## config.mk

```make
export PLATFORM = asap7
export DESIGN_NAME = if_id_hazard_ctrl
export DESIGN_NICKNAME = d
export VERILOG_FILES = /design/src/rtl/core_pkg.sv /design/src/rtl/instruction_parser.sv /design/src/rtl/src_use_decode.sv /design/src/rtl/if_id_hazard_ctrl.sv
export SDC_FILE = /design/constraint.sdc
export NUM_CORES = 1
export LEC_CHECK = 0
export ABC_AREA = 1
export BUFFER_PORTS_ARGS = -buffer_cell BUFx3_ASAP7_75t_R
export CORE_ASPECT_RATIO = 1.75
export CORE_MARGIN = 1
export CORE_UTILIZATION = 55
export CORNER = BC
export DETAILED_ROUTE_END_ITERATION = 10
export GPL_ROUTABILITY_DRIVEN = 1
export GPL_TIMING_DRIVEN = 0
export PLACE_DENSITY = 0.86
export SLEW_MARGIN = 20
export SYNTH_ARGS = -nofsm -noshare
export SYNTH_HDL_FRONTEND = slang
export SYNTH_SLANG_ARGS = --single-unit
```

## constraint.sdc

```tcl
# times in ps, capacitances in fF
create_clock -name clk -period 630 [get_ports clk]
set_input_delay 126 -clock clk [delete_from_list [all_inputs] [get_ports clk]]
set_output_delay 126 -clock clk [all_outputs]
set_load 2 [all_outputs]
```

## src/rtl/core_pkg.sv

```systemverilog
// core_pkg: shared constants and types for the 5-stage RV32I core.
//   OP_*         : 7-bit major opcodes used by the decode-side logic
//   NOP          : canonical NOP (addi x0,x0,0) held in empty pipeline registers
//   ifid_state_e : IF/ID controller states
package core_pkg;
    localparam logic [6:0] OP_R      = 7'b0110011;
    localparam logic [6:0] OP_I      = 7'b0010011;
    localparam logic [6:0] OP_LOAD   = 7'b0000011;
    localparam logic [6:0] OP_STORE  = 7'b0100011;
    localparam logic [6:0] OP_BRANCH = 7'b1100011;
    localparam logic [6:0] OP_JAL    = 7'b1101111;
    localparam logic [6:0] OP_JALR   = 7'b1100111;
    localparam logic [6:0] OP_LUI    = 7'b0110111;
    localparam logic [6:0] OP_AUIPC  = 7'b0010111;
    localparam logic [31:0] NOP      = 32'h0000_0013;
    typedef enum logic [1:0] {RUN, STALL, FLUSH} ifid_state_e;
endpackage

```

## src/rtl/instruction_parser.sv

```systemverilog
// instruction_parser: splits a 32-bit RV32I instruction into its fixed fields.
//   inst   in  32 : instruction word
//   opcode out 7  : [6:0]     rd  out 5 : [11:7]   func3 out 3 : [14:12]
//   rs1    out 5  : [19:15]   rs2 out 5 : [24:20]  func7 out 7 : [31:25]
module instruction_parser (
    input  logic [31:0] inst,
    output logic [6:0]  opcode,
    output logic [4:0]  rd,
    output logic [2:0]  func3,
    output logic [4:0]  rs1,
    output logic [4:0]  rs2,
    output logic [6:0]  func7
);
    assign opcode = inst[6:0];
    assign rd     = inst[11:7];
    assign func3  = inst[14:12];
    assign rs1    = inst[19:15];
    assign rs2    = inst[24:20];
    assign func7  = inst[31:25];
endmodule

```

## src/rtl/src_use_decode.sv

```systemverilog
// src_use_decode: which register sources an opcode actually reads.
//   opcode  in  7 : major opcode
//   use_rs1 out 1 : instruction reads rs1
//   use_rs2 out 1 : instruction reads rs2
module src_use_decode import core_pkg::*; (
    input  logic [6:0] opcode,
    output logic       use_rs1,
    output logic       use_rs2
);
    assign use_rs2 = opcode inside {OP_R, OP_STORE, OP_BRANCH};
    assign use_rs1 = use_rs2 || (opcode inside {OP_I, OP_LOAD, OP_JALR});
endmodule

```

## src/rtl/if_id_hazard_ctrl.sv

```systemverilog
// if_id_hazard_ctrl: IF/ID register owner with load-use stall and redirect flush.
//   clk, rst_n          : clock, asynchronous active-low reset
//   imem_inst/valid     : fetched instruction and its valid flag
//   ex_redirect         : taken branch/jump pulse from EX
//   pc_en               : PC write enable
//   if_id_inst/valid    : held instruction and its valid flag
//   id_opcode..id_func7 : fields of if_id_inst
//   id_ex_bubble        : ID/EX must capture a NOP this cycle
//   hazard_stall        : load-use stall active
module if_id_hazard_ctrl import core_pkg::*; #(
    parameter int LOAD_LAT  = 1,
    parameter int FLUSH_CYC = 1
) (
    input  logic        clk,
    input  logic        rst_n,
    input  logic [31:0] imem_inst,
    input  logic        imem_valid,
    input  logic        ex_redirect,
    output logic        pc_en,
    output logic [31:0] if_id_inst,
    output logic        if_id_valid,
    output logic [6:0]  id_opcode,
    output logic [4:0]  id_rd,
    output logic [2:0]  id_func3,
    output logic [4:0]  id_rs1,
    output logic [4:0]  id_rs2,
    output logic [6:0]  id_func7,
    output logic        id_ex_bubble,
    output logic        hazard_stall
);
    ifid_state_e state;
    logic [2:0]  load_cnt;
    logic [4:0]  pend_rd;
    logic [1:0]  flush_cnt;
    logic        use_rs1, use_rs2, hazard, flushing, leave;

    instruction_parser u_parser (
        .inst(if_id_inst), .opcode(id_opcode), .rd(id_rd), .func3(id_func3),
        .rs1(id_rs1), .rs2(id_rs2), .func7(id_func7)
    );

    src_use_decode u_use (.opcode(id_opcode), .use_rs1(use_rs1), .use_rs2(use_rs2));

    assign flushing = state == FLUSH;
    // if_id_valid is always 0 in FLUSH, so hazard cannot fire there
    assign hazard = if_id_valid && load_cnt != 3'd0 && pend_rd != 5'd0 &&
                    ((use_rs1 && id_rs1 == pend_rd) || (use_rs2 && id_rs2 == pend_rd));
    assign leave = if_id_valid && !hazard && !ex_redirect && !flushing;
    assign hazard_stall = hazard && !ex_redirect;
    // rst_n gating keeps the combinational outputs quiet while held in reset
    assign id_ex_bubble = rst_n && (hazard || ex_redirect || flushing);
    assign pc_en = rst_n && (ex_redirect || flushing || (!hazard && imem_valid));

    always_ff @(posedge clk or negedge rst_n) begin
        if (!rst_n) begin
            state       <= RUN;
            if_id_inst  <= NOP;
            if_id_valid <= 1'b0;
            load_cnt    <= 3'd0;
            pend_rd     <= 5'd0;
            flush_cnt   <= 2'd0;
        end else begin
            if (ex_redirect) begin
                state       <= FLUSH;
                flush_cnt   <= 2'(FLUSH_CYC - 1);
                if_id_valid <= 1'b0;
            end else if (flushing && flush_cnt != 2'd0) begin
                flush_cnt <= flush_cnt - 2'd1;
            end else if (hazard) begin
                state <= STALL;
            end else begin
                state       <= RUN;
                if_id_inst  <= imem_inst;
                if_id_valid <= imem_valid;
            end
            if (leave && id_opcode == OP_LOAD && id_rd != 5'd0) begin
                load_cnt <= 3'(LOAD_LAT);
                pend_rd  <= id_rd;
            end else if (load_cnt != 3'd0) begin
                load_cnt <= load_cnt - 3'd1;
            end
        end
    end
endmodule

```

==> run metrics, run 1 <==
drt total wl 796 µm; fin crit share 60.2%; Cells after DPL 525; vias in the first global route 3020; number of remaining DRC errors 0; Async S/R FF share, synth 100%; synth warn 1; top post-synthesis cells by count INVx1, DFFASRHQNx1, AOI21x1; Area Overhead vs Synth 34.7%; Final Worst Setup Slack 251 ps; Row Count 41; Synth Cell Area 40.8 µm²; FILL cells 393; startpoint types flip-flop; most numerous cell in the Yosys netlist INVx1; Core Box Area 71.7 µm²; first-pass GRT wire length 1.31 mm; CP endpoint kind output port; r2r worst-path depth 10; Worst Setup Path Type flip-flop to output port; pre-CTS WS 255 ps; Final setup viols 0; CTS Hold Bufs 0; ys flop type DFFASRHQNx1; GRT Total Usage 9.24%; fin cells 533; Die H 13.4 µm; peak supply drop 1430 µV; pwr/cell area 4550 nW/µm²; area of the die 114 µm²; Remaining Overflow, GRT 0; Final Hold Fails 0; Max Slew Vio Count 0; Cells after Synth 296; hold path depth 1; clk_skew 3.56 ps; Worst-Margin Slew 113 ps; RSZ-0062 raised after global routing no; dpl hpwl 690 µm; MaxCap Viol Count 0; crit path time final 379 ps; via count 2879; largest net degree at the start of global routing 47; WL/cell 1.49 µm; CP Max Fanout 8; flops & latches, synth 45; Routed Antenna Nets 0; 1st-iter DRT viols 16; flop-to-flop setup slack 398 ps; Seq/Total Area, Yosys 41.8%; Placement Cell Area 54.1 µm²; final instance area 54.9 µm²; Synth area leader DFFASRHQNx1; Synth top area share 41.8%; maximum clock path buffer count 2; n_diodes 0; outcome complete, no violations; IO buf count 103; share of cells above drive strength 1 42.6%; Max Fclk 2640 MHz; vias per cell 5.40; post-CTS setup buffers 0; post-synth cell types 27; worst path arrival time 253 ps; boundary pin count 104; LEAKAGE 28.2 nW; CTS tree done; clk slew on worst S/H paths 21 ps; Worst Hold Class flip-flop to flip-flop; synth top area cells DFFASRHQNx1, AOI21x1, NOR2x1, NOR2x2, BUFx2; RD Place Congestion 0.535; H-Tree Level Count 2; CTS resizes 0; Layout Nets 486; storage element area 17.1 µm²; chip width 8.51 µm; Fin Hold WS 39.1 ps; starting density of the core 56.8%; area of the multi-input gates 17.6 µm²; total power 0.250 mW; Clk Latency, worst-skew pair 44 ps; CTS sink count 45; Core Util, Final 76.6%; DR pass1 iterations 2; Avg Synthesized Cell Area 0.138 µm²; setup_tns 0 ps; CTS Root Buffer Type BUFx4; Worst Path Required 504 ps; Slew Limit Headroom 64.6%; CTS buffer count 5
## registers in the layout (all words and copies together) (netlist names)
| register | cells |
|---|---|
| pend_rd | 5 |
| load_cnt | 3 |
| state | 2 |
| flush_cnt | 2 |
| if_id_inst | 32 |
| if_id_valid | 1 |
## layer usage
metal  wire length, µm  share of wire (%)  vias to the layer above  global-route usage [%]
M1                   -                  -                     1131                       -
M2                 208                 26                     1504                    14.9
M3                 438                 55                      161                    20.8
M4                  70                8.8                       83                    3.64
M5                  78                9.8                        0                    5.63
M6                   0                  0                        0                       0
M7                   0                  0                        -                       0
## cell families (layout without fill, tap and decap cells)
group	count (synthesis)	in the layout	synth area share (%)
DFF	45	45	41.8
other	1	45	0.107
xor gates and xnor gates	11	11	4.33
buffers and inverters	97	208	14.9
AOI/OAI and AO/OA	56	56	15.7
and+or+nand+nor	86	86	23.1
## cell type report
type                    instances  share of cell area, %
flip-flops and latches         45                   31.1
clock buffers                   7                   1.38
clock inverters                 1                  0.133
inverters                      57                   4.70
multi-input cells             153                   32.0
well taps                      82                   4.35
plain buffers                  40                   6.37
tie cells                      45                   3.58
repair buffers                103                   16.4
## layout by cell type, fill, tap and decap left out, drive strengths merged, types with 2 or more instances in the layout
master,netlist,layout
OAI21,11,11
BUF,40,150
XNOR2,2,2
OA21,2,2
NAND2,16,16
DFFASRHQN,45,45
XOR2,9,9
NOR3,3,3
TIEHI,1,45
NOR2,51,51
AND2,4,4
INV,57,58
NAND3,7,7
AND3,3,3
AOI21,35,35
AO21,5,5
## critical path: stages, from the launching register on
cell and delay (ps):
DFFASRHQNx1 54, XOR2x2 33, INVx1 7, NAND2x1 11, NOR2x1 11, NAND2x1 11
OAI21x1 15, AOI21x1 36, NOR2x1 14, BUFx3 17
## power by group
part	total (mW)	internal [mW]	switching (mW)	leakage, nW
Clock	0.0638	0.0291	0.0348	0.625
Sequential	0.0992	0.0905	0.00874	5.23
Combinational	0.0867	0.0432	0.0434	22.3
Total	0.250	0.163	0.0869	28.2
## final timing paths
check	start	to
max	pend_rd[1]$_DFFE_PN0P_	id_ex_bubble
min	if_id_inst[31]$_DFFE_PN0P_	if_id_inst[31]$_DFFE_PN0P_
max reg2reg	if_id_inst[3]$_DFFE_PN0P_	if_id_inst[16]$_DFFE_PN0P_
min reg2reg	if_id_inst[31]$_DFFE_PN0P_	if_id_inst[31]$_DFFE_PN0P_
max in group asynchronous	rst_n	if_id_inst[4]$_DFFE_PN1P_
min in group asynchronous	rst_n	if_id_inst[5]$_DFFE_PN0P_
Note: power is estimated with default switching activity, not from simulation.
==> run 2, diff against run 1 <==
Settings changed: CORE_UTILIZATION 55 to 52, PLACE_DENSITY 0.86 to 0.82.
Clock period 630 ps to 380 ps, I/O delays scaled along.
==> run 2 against run 1 <==
Sequential power grew 66%. Largest power group unchanged. Global-route usage shrank 0.51 points. Via count grew 0.52%. Die area grew 4.6%. Power grew 74%. Critical path depth grew 1. Combinational power grew 66%. Clock-buffer cell count grew 1.
==> run metrics, run 2 (synthesis gave the netlist of run 1 again) <==
LEAKAGE 28.4 nW (+0.91%); Core Box Area 77.1 µm² (+7.5%); clock share of power 29.1% (+3.5 points); largest net degree at the start of global routing 47 (unchanged); Final setup viols 0 (unchanged); H-Tree Level Count 2 (unchanged); Final Hold Fails 0 (unchanged); worst path arrival time 254 ps (about the same); CTS sink count 45 (unchanged); Layout Nets 486 (unchanged); first-pass GRT wire length 1.32 mm (+1.0%); number of remaining DRC errors 0 (unchanged); Slew Limit Headroom 64.2% (-0.34 points); Reg with most FFs if_id_inst; hold path depth 1 (unchanged); clk_skew 2.37 ps (-1.18 ps); Die H 13.7 µm (+2.4%); vias per cell 5.39 (-0.23%); Worst Setup Path Type flip-flop to output port; r2r worst-path depth 11 (+1); CTS tree done; Logic pwr share 33.0% (-1.7 points); starting density of the core 52.9% (-4.0 points); grt M4 use 3.05% (-0.58 points); flop-to-flop setup slack 147 ps (-251 ps); outcome complete, no violations; RD Place Congestion 0.530 (-0.80%); via count 2894 (+0.52%); Clk Latency, worst-skew pair 43 ps (about the same); 1st-iter DRT viols 27 (+11); sequential cell fraction of total power 37.9% (-1.8 points); layer with the highest usage M3; min-delay src if_id_inst[11]$_DFFE_PN0P_; RSZ-0062 raised after global routing no; Regs by FF count if_id_inst x32, pend_rd x5, load_cnt x3; Sw Ratio 32.9% (-1.9 points); CP Max Fanout 8 (unchanged); maximum clock path buffer count 2 (unchanged); pre-CTS WS 95.8 ps (-159 ps); most frequent cells in the layout BUFx3, INVx1, DFFASRHQNx1, TIEHIx1; Global Route M3 Usage 20.2% (-0.59 points); startpoint types flip-flop; Fin Hold WS 39.1 ps (-0.0432 ps); peak supply drop 2860 µV (+100%); IO buf count 103 (unchanged); Final Worst Setup Slack 49.7 ps (-201 ps); area of the die 119 µm² (+4.6%); reg2reg end if_id_inst[14]$_DFFE_PN0P_; Remaining Overflow, GRT 0 (unchanged); pwr/cell area 7870 nW/µm² (+73%); WL/cell 1.47 µm (-1.6%); Worst Hold Class flip-flop to flip-flop; Area Overhead vs Synth 35.5%; drt total wl 789 µm (-0.88%); CTS resizes 0 (unchanged); crit path time final 330 ps; CTS Root Buffer Type BUFx4; most common cell after layout, fill and taps aside BUFx3; internal power 0.292 mW (+79%); dpl hpwl 681 µm (-1.3%); MaxCap Viol Count 0 (unchanged); fin cells 537 (+0.75%); post-CTS setup buffers 0 (unchanged); max FFs per register 32 (unchanged); chip width 8.69 µm (+2.2%); Worst Path Required 304 ps (-200 ps); Max Fclk 3030 MHz; Worst-Margin Slew 114 ps (+1.09 ps); Switch Pwr 0.143 mW (+65%); Routed Antenna Nets 0 (unchanged); boundary pin count 104 (unchanged); setup_tns 0 ps (unchanged); Row Count 43 (+4.9%); fin crit share 86.9%; M2 GRT Util 14.2% (-0.74 points); clk slew on worst S/H paths 18 ps (-2 ps); share of cells above drive strength 1 42.6% (unchanged); Max Slew Vio Count 0 (unchanged); n_diodes 0 (unchanged); CTS Hold Bufs 0 (unchanged); DR pass1 iterations 3 (+1); vias in the first global route 2914 (-3.5%); Cells after DPL 529 (+0.76%); GRT Total Usage 8.72% (-0.51 points); CTS buffer count 5 (unchanged); WHS Endpoint if_id_inst[11]$_DFFE_PN0P_; worst r2r src if_id_inst[3]$_DFFE_PN0P_; CP endpoint kind output port
run 2: cell count changes in the layout (fill, tap and decap cells not counted), sizes merged:
cell  previous run  this run
BUF            150       151
INV             58        57
run 2: stage by stage:
stage / utilization, % / power, mW / cell area (µm²)
after global routing: 71.7 / 0.449 / 55.3
after floorplan: - / 0.252 / 42.7
after global placement: 70.3 / 0.311 / 54.2
final: 71.7 / 0.435 / 55.3
after detailed placement: 70.3 / 0.314 / 54.2
after CTS: 71.7 / 0.437 / 55.3
run 2: area by class of cell:
class                      count  area (µm²)
fill                         425        21.8
multi-input combinational    153        17.6
sequential                    45        17.1
timing repair buffer         103        9.01
buffer                        40        3.50
inverter                      57        2.58
tap                           86        2.51
tie                           45        1.97
clock buffer                   8        1.05
run 2: power groups by stage:
stage	Combinational, mW	Clock (mW)	Sequential (mW)
global route	0.150	0.133	0.166
CTS	0.145	0.128	0.165
floorplan	0.0846	0	0.167
finish	0.144	0.127	0.165
global placement	0.143	0	0.169
detailed placement	0.145	0	0.169
run 2: routing by layer:
metal  routed length (µm)  up-vias  share of wire, %
M7                      0        -                 0
M6                      0        0                 0
M1                      -     1131                 -
M2                    213     1501                27
M5                     63        0               8.0
M4                     63       82               8.0
M3                    448      180                57
run 2: worst max path at each step:
stage | from | endpoint | slack, ps
final | if_id_inst[0]$_DFFE_PN1P_ | id_ex_bubble | 50
after global routing | if_id_inst[0]$_DFFE_PN1P_ | id_ex_bubble | 37
after CTS | if_id_inst[0]$_DFFE_PN1P_ | id_ex_bubble | 48
after detailed placement | if_id_inst[0]$_DFFE_PN1P_ | id_ex_bubble | 96
after global placement | if_id_inst[0]$_DFFE_PN1P_ | id_ex_bubble | 99
after floorplan | if_id_inst[0]$_DFFE_PN1P_ | id_ex_bubble | 121
run 2: critical path: stages (launching register included):
cell,delay (ps)
DFFASRHQNx1,54
NOR2x2,17
INVx1,15
NOR2x1,10
NAND2x1,11
NOR2x1,9
NAND2x1,10
OAI21x1,15
AOI21x1,38
NOR2x1,14
BUFx3,17
==> run 3, diff against run 2 <==
Settings changed: CORE_UTILIZATION 52 to 55, PLACE_DENSITY 0.82 to 0.93.
Clock period 380 ps to 390 ps, I/O delays scaled along.
==> run 3 against run 2 <==
Cell area is 0.71% lower. Register-to-register slack improved by 9.9 ps. Critical endpoint unchanged. Hold slack improved by 0.18 ps.
==> run metrics, run 3 (synthesis gave the netlist of run 1 again) <==
dpl hpwl 700 µm (+2.8%); clk_skew 2.94 ps (+0.562 ps); Crit path top cell by count NOR2x1; critical path's slowest cell DFFASRHQNx1; Worst Hold Class primary input to asynchronous set/reset pin; sequential cell fraction of total power 40.3% (+2.4 points); RSZ-0062 raised after global routing no; WP buf/inv 2 (unchanged); share of cells above drive strength 1 42.6% (unchanged); M4 WL 63 µm (unchanged); post-CTS setup buffers 0 (unchanged); Core Box Area 71.7 µm² (-7.0%); Area Overhead vs Synth 34.6%; Regs by FF count if_id_inst x32, pend_rd x5, load_cnt x3; chip width 8.51 µm (-2.1%); CTS Root Buffer Type BUFx4; Sw Ratio 36.8% (+3.9 points); vias per cell 5.41 (+0.30%); Layout Nets 486 (unchanged); internal power 0.252 mW (-14%); crit path time final 336 ps; number of remaining DRC errors 0 (unchanged); drt total wl 804 µm (+1.9%); Die H 13.4 µm (-2.4%); Logic pwr share 35.1% (+2.1 points); Final setup viols 0 (unchanged); most frequent cells in the layout BUFx3, INVx1, DFFASRHQNx1, TIEHIx1, AOI21x1; Worst Setup Path Type flip-flop to output port; CTS buffer count 5 (unchanged); Worst-Margin Slew 123 ps (+8.58 ps); CP endpoint kind output port; maximum clock path buffer count 2 (unchanged); wl on M2 210 µm (-1.4%); pwr/cell area 7260 nW/µm² (-7.8%); Routed Antenna Nets 0 (unchanged); Clk Latency, worst-skew pair 44 ps (about the same); Worst Path Required 312 ps (+8 ps); 1st-iter DRT viols 39 (+44%); fin crit share 86.2%; worst path arrival time 258 ps (+4 ps); setup_tns 0 ps (unchanged); H-Tree Level Count 2 (unchanged); vias in the first global route 3012 (+3.4%); CP Max Fanout 8 (unchanged); CTS tree done; boundary pin count 104 (unchanged); most common cell after layout, fill and taps aside BUFx3; crit-path cells NOR2x2, INVx1, NOR2x1, NAND2x1, NOR2x1, NAND2x1, OAI21x1, AOI21x1, NOR2x1, BUFx3; starting density of the core 56.8% (+4.0 points); DR pass1 iterations 2 (-1); MaxCap Viol Count 0 (unchanged); Final Hold Fails 0 (unchanged); delay-heaviest family, CP simple AND/OR/NAND/NOR gates; area of the die 114 µm² (-4.4%); Max Slew Vio Count 0 (unchanged); total power 0.399 mW (-8.4%); startpoint types flip-flop; Reg with most FFs if_id_inst; Row Count 41 (-4.7%); n_diodes 0 (unchanged); CTS resizes 0 (unchanged); clock share of power 24.6% (-4.5 points); M3 Routed Length 456 µm (+1.8%); Remaining Overflow, GRT 0 (unchanged); outcome complete, no violations; RD Place Congestion 0.515 (-2.9%); via count 2881 (-0.45%); clk slew on worst S/H paths 20 ps (+2 ps); Max Fclk 2970 MHz; CTS sink count 45 (unchanged); GRT Total Usage 9.40% (+0.68 points); CTS Hold Bufs 0 (unchanged); WL/cell 1.51 µm (+2.7%); Switch Pwr 0.147 mW (+2.4%); max FFs per register 32 (unchanged); largest net degree at the start of global routing 47 (unchanged); first-pass GRT wire length 1.32 mm (unchanged); FILL cells 373 (-12%); Slew Limit Headroom 61.6% (-2.7 points); CP max stage delay 55 ps (about the same); IO buf count 103 (unchanged); LEAKAGE 28.1 nW (-1.1%); peak supply drop 2680 µV (-6.4%)
## run 3: per-layer routing
layer  track usage [%]  part of all wire, %  vias up
M1                   -                    -     1131
M2                14.8                   26     1482
M3                22.1                   57      187
M4                3.15                  7.8       81
M5                5.37                  9.1        0
M6                   0                    0        0
M7                   0                    0        -
## run 3: final timing paths
check / from / to / slack, ps / cells past startpoint
hold reg to reg: if_id_inst[9]$_DFFE_PN0P_ / if_id_inst[9]$_DFFE_PN0P_ / 39 / 1
hold / removal: rst_n / if_id_valid$_DFFE_PN0P_ / 39 / 1
setup reg to reg: if_id_inst[3]$_DFFE_PN0P_ / if_id_inst[18]$_DFFE_PN0P_ / 157 / 11
setup / recovery: if_id_inst[0]$_DFFE_PN1P_ / id_ex_bubble / 54 / 10
max in group asynchronous: rst_n / if_id_inst[4]$_DFFE_PN1P_ / 294 / 1
min in group clk: if_id_inst[9]$_DFFE_PN0P_ / if_id_inst[9]$_DFFE_PN0P_ / 39 / 1
## run 3: layout make-up
class	instances	area, µm²	area share, %
multi-input combinational	153	17.6	32.1
sequential	45	17.1	31.1
timing repair buffer	103	9.01	16.4
buffer	40	3.50	6.38
inverter	57	2.58	4.70
tap	82	2.39	4.36
tie	45	1.97	3.59
clock buffer	5	0.510	0.930
clock inverter	3	0.262	0.478
## run 3: stage by stage
stage | cell area, µm² | util (%) | hold WS, ps | setup slack, ps | instances
after detailed placement | 54.1 | 75.4 | 39.4 | 103 | 525
after global placement | 54.1 | 75.4 | 39.1 | 105 | 525
after floorplan | 42.7 | - | 38.0 | 129 | 340
after global routing | 54.9 | 76.5 | 40.4 | 42.5 | 533
final | 54.9 | 76.5 | 39.3 | 53.7 | 533
after CTS | 54.9 | 76.5 | 39.5 | 53.6 | 533
## run 3: power by group through the flow
stage                     Combinational [mW]  Clock [mW]  Sequential [mW]
final                                  0.140      0.0982            0.161
after global routing                   0.146       0.105            0.161
after detailed placement               0.141           0            0.165
after floorplan                       0.0825           0            0.163
after CTS                              0.141      0.0991            0.161
after global placement                 0.139           0            0.164
## run 3: worst register-to-register path, stage by stage, from the launching register on
cell         delay (ps)
DFFASRHQNx1          58
AND2x2               22
NAND2x1              10
NOR2x2               12
NOR2x1               12
NAND2x1              10
AOI21x1              13
OAI21x1              16
BUFx6f               22
BUFx12f              22
NOR2x2               14
AOI21x1               9
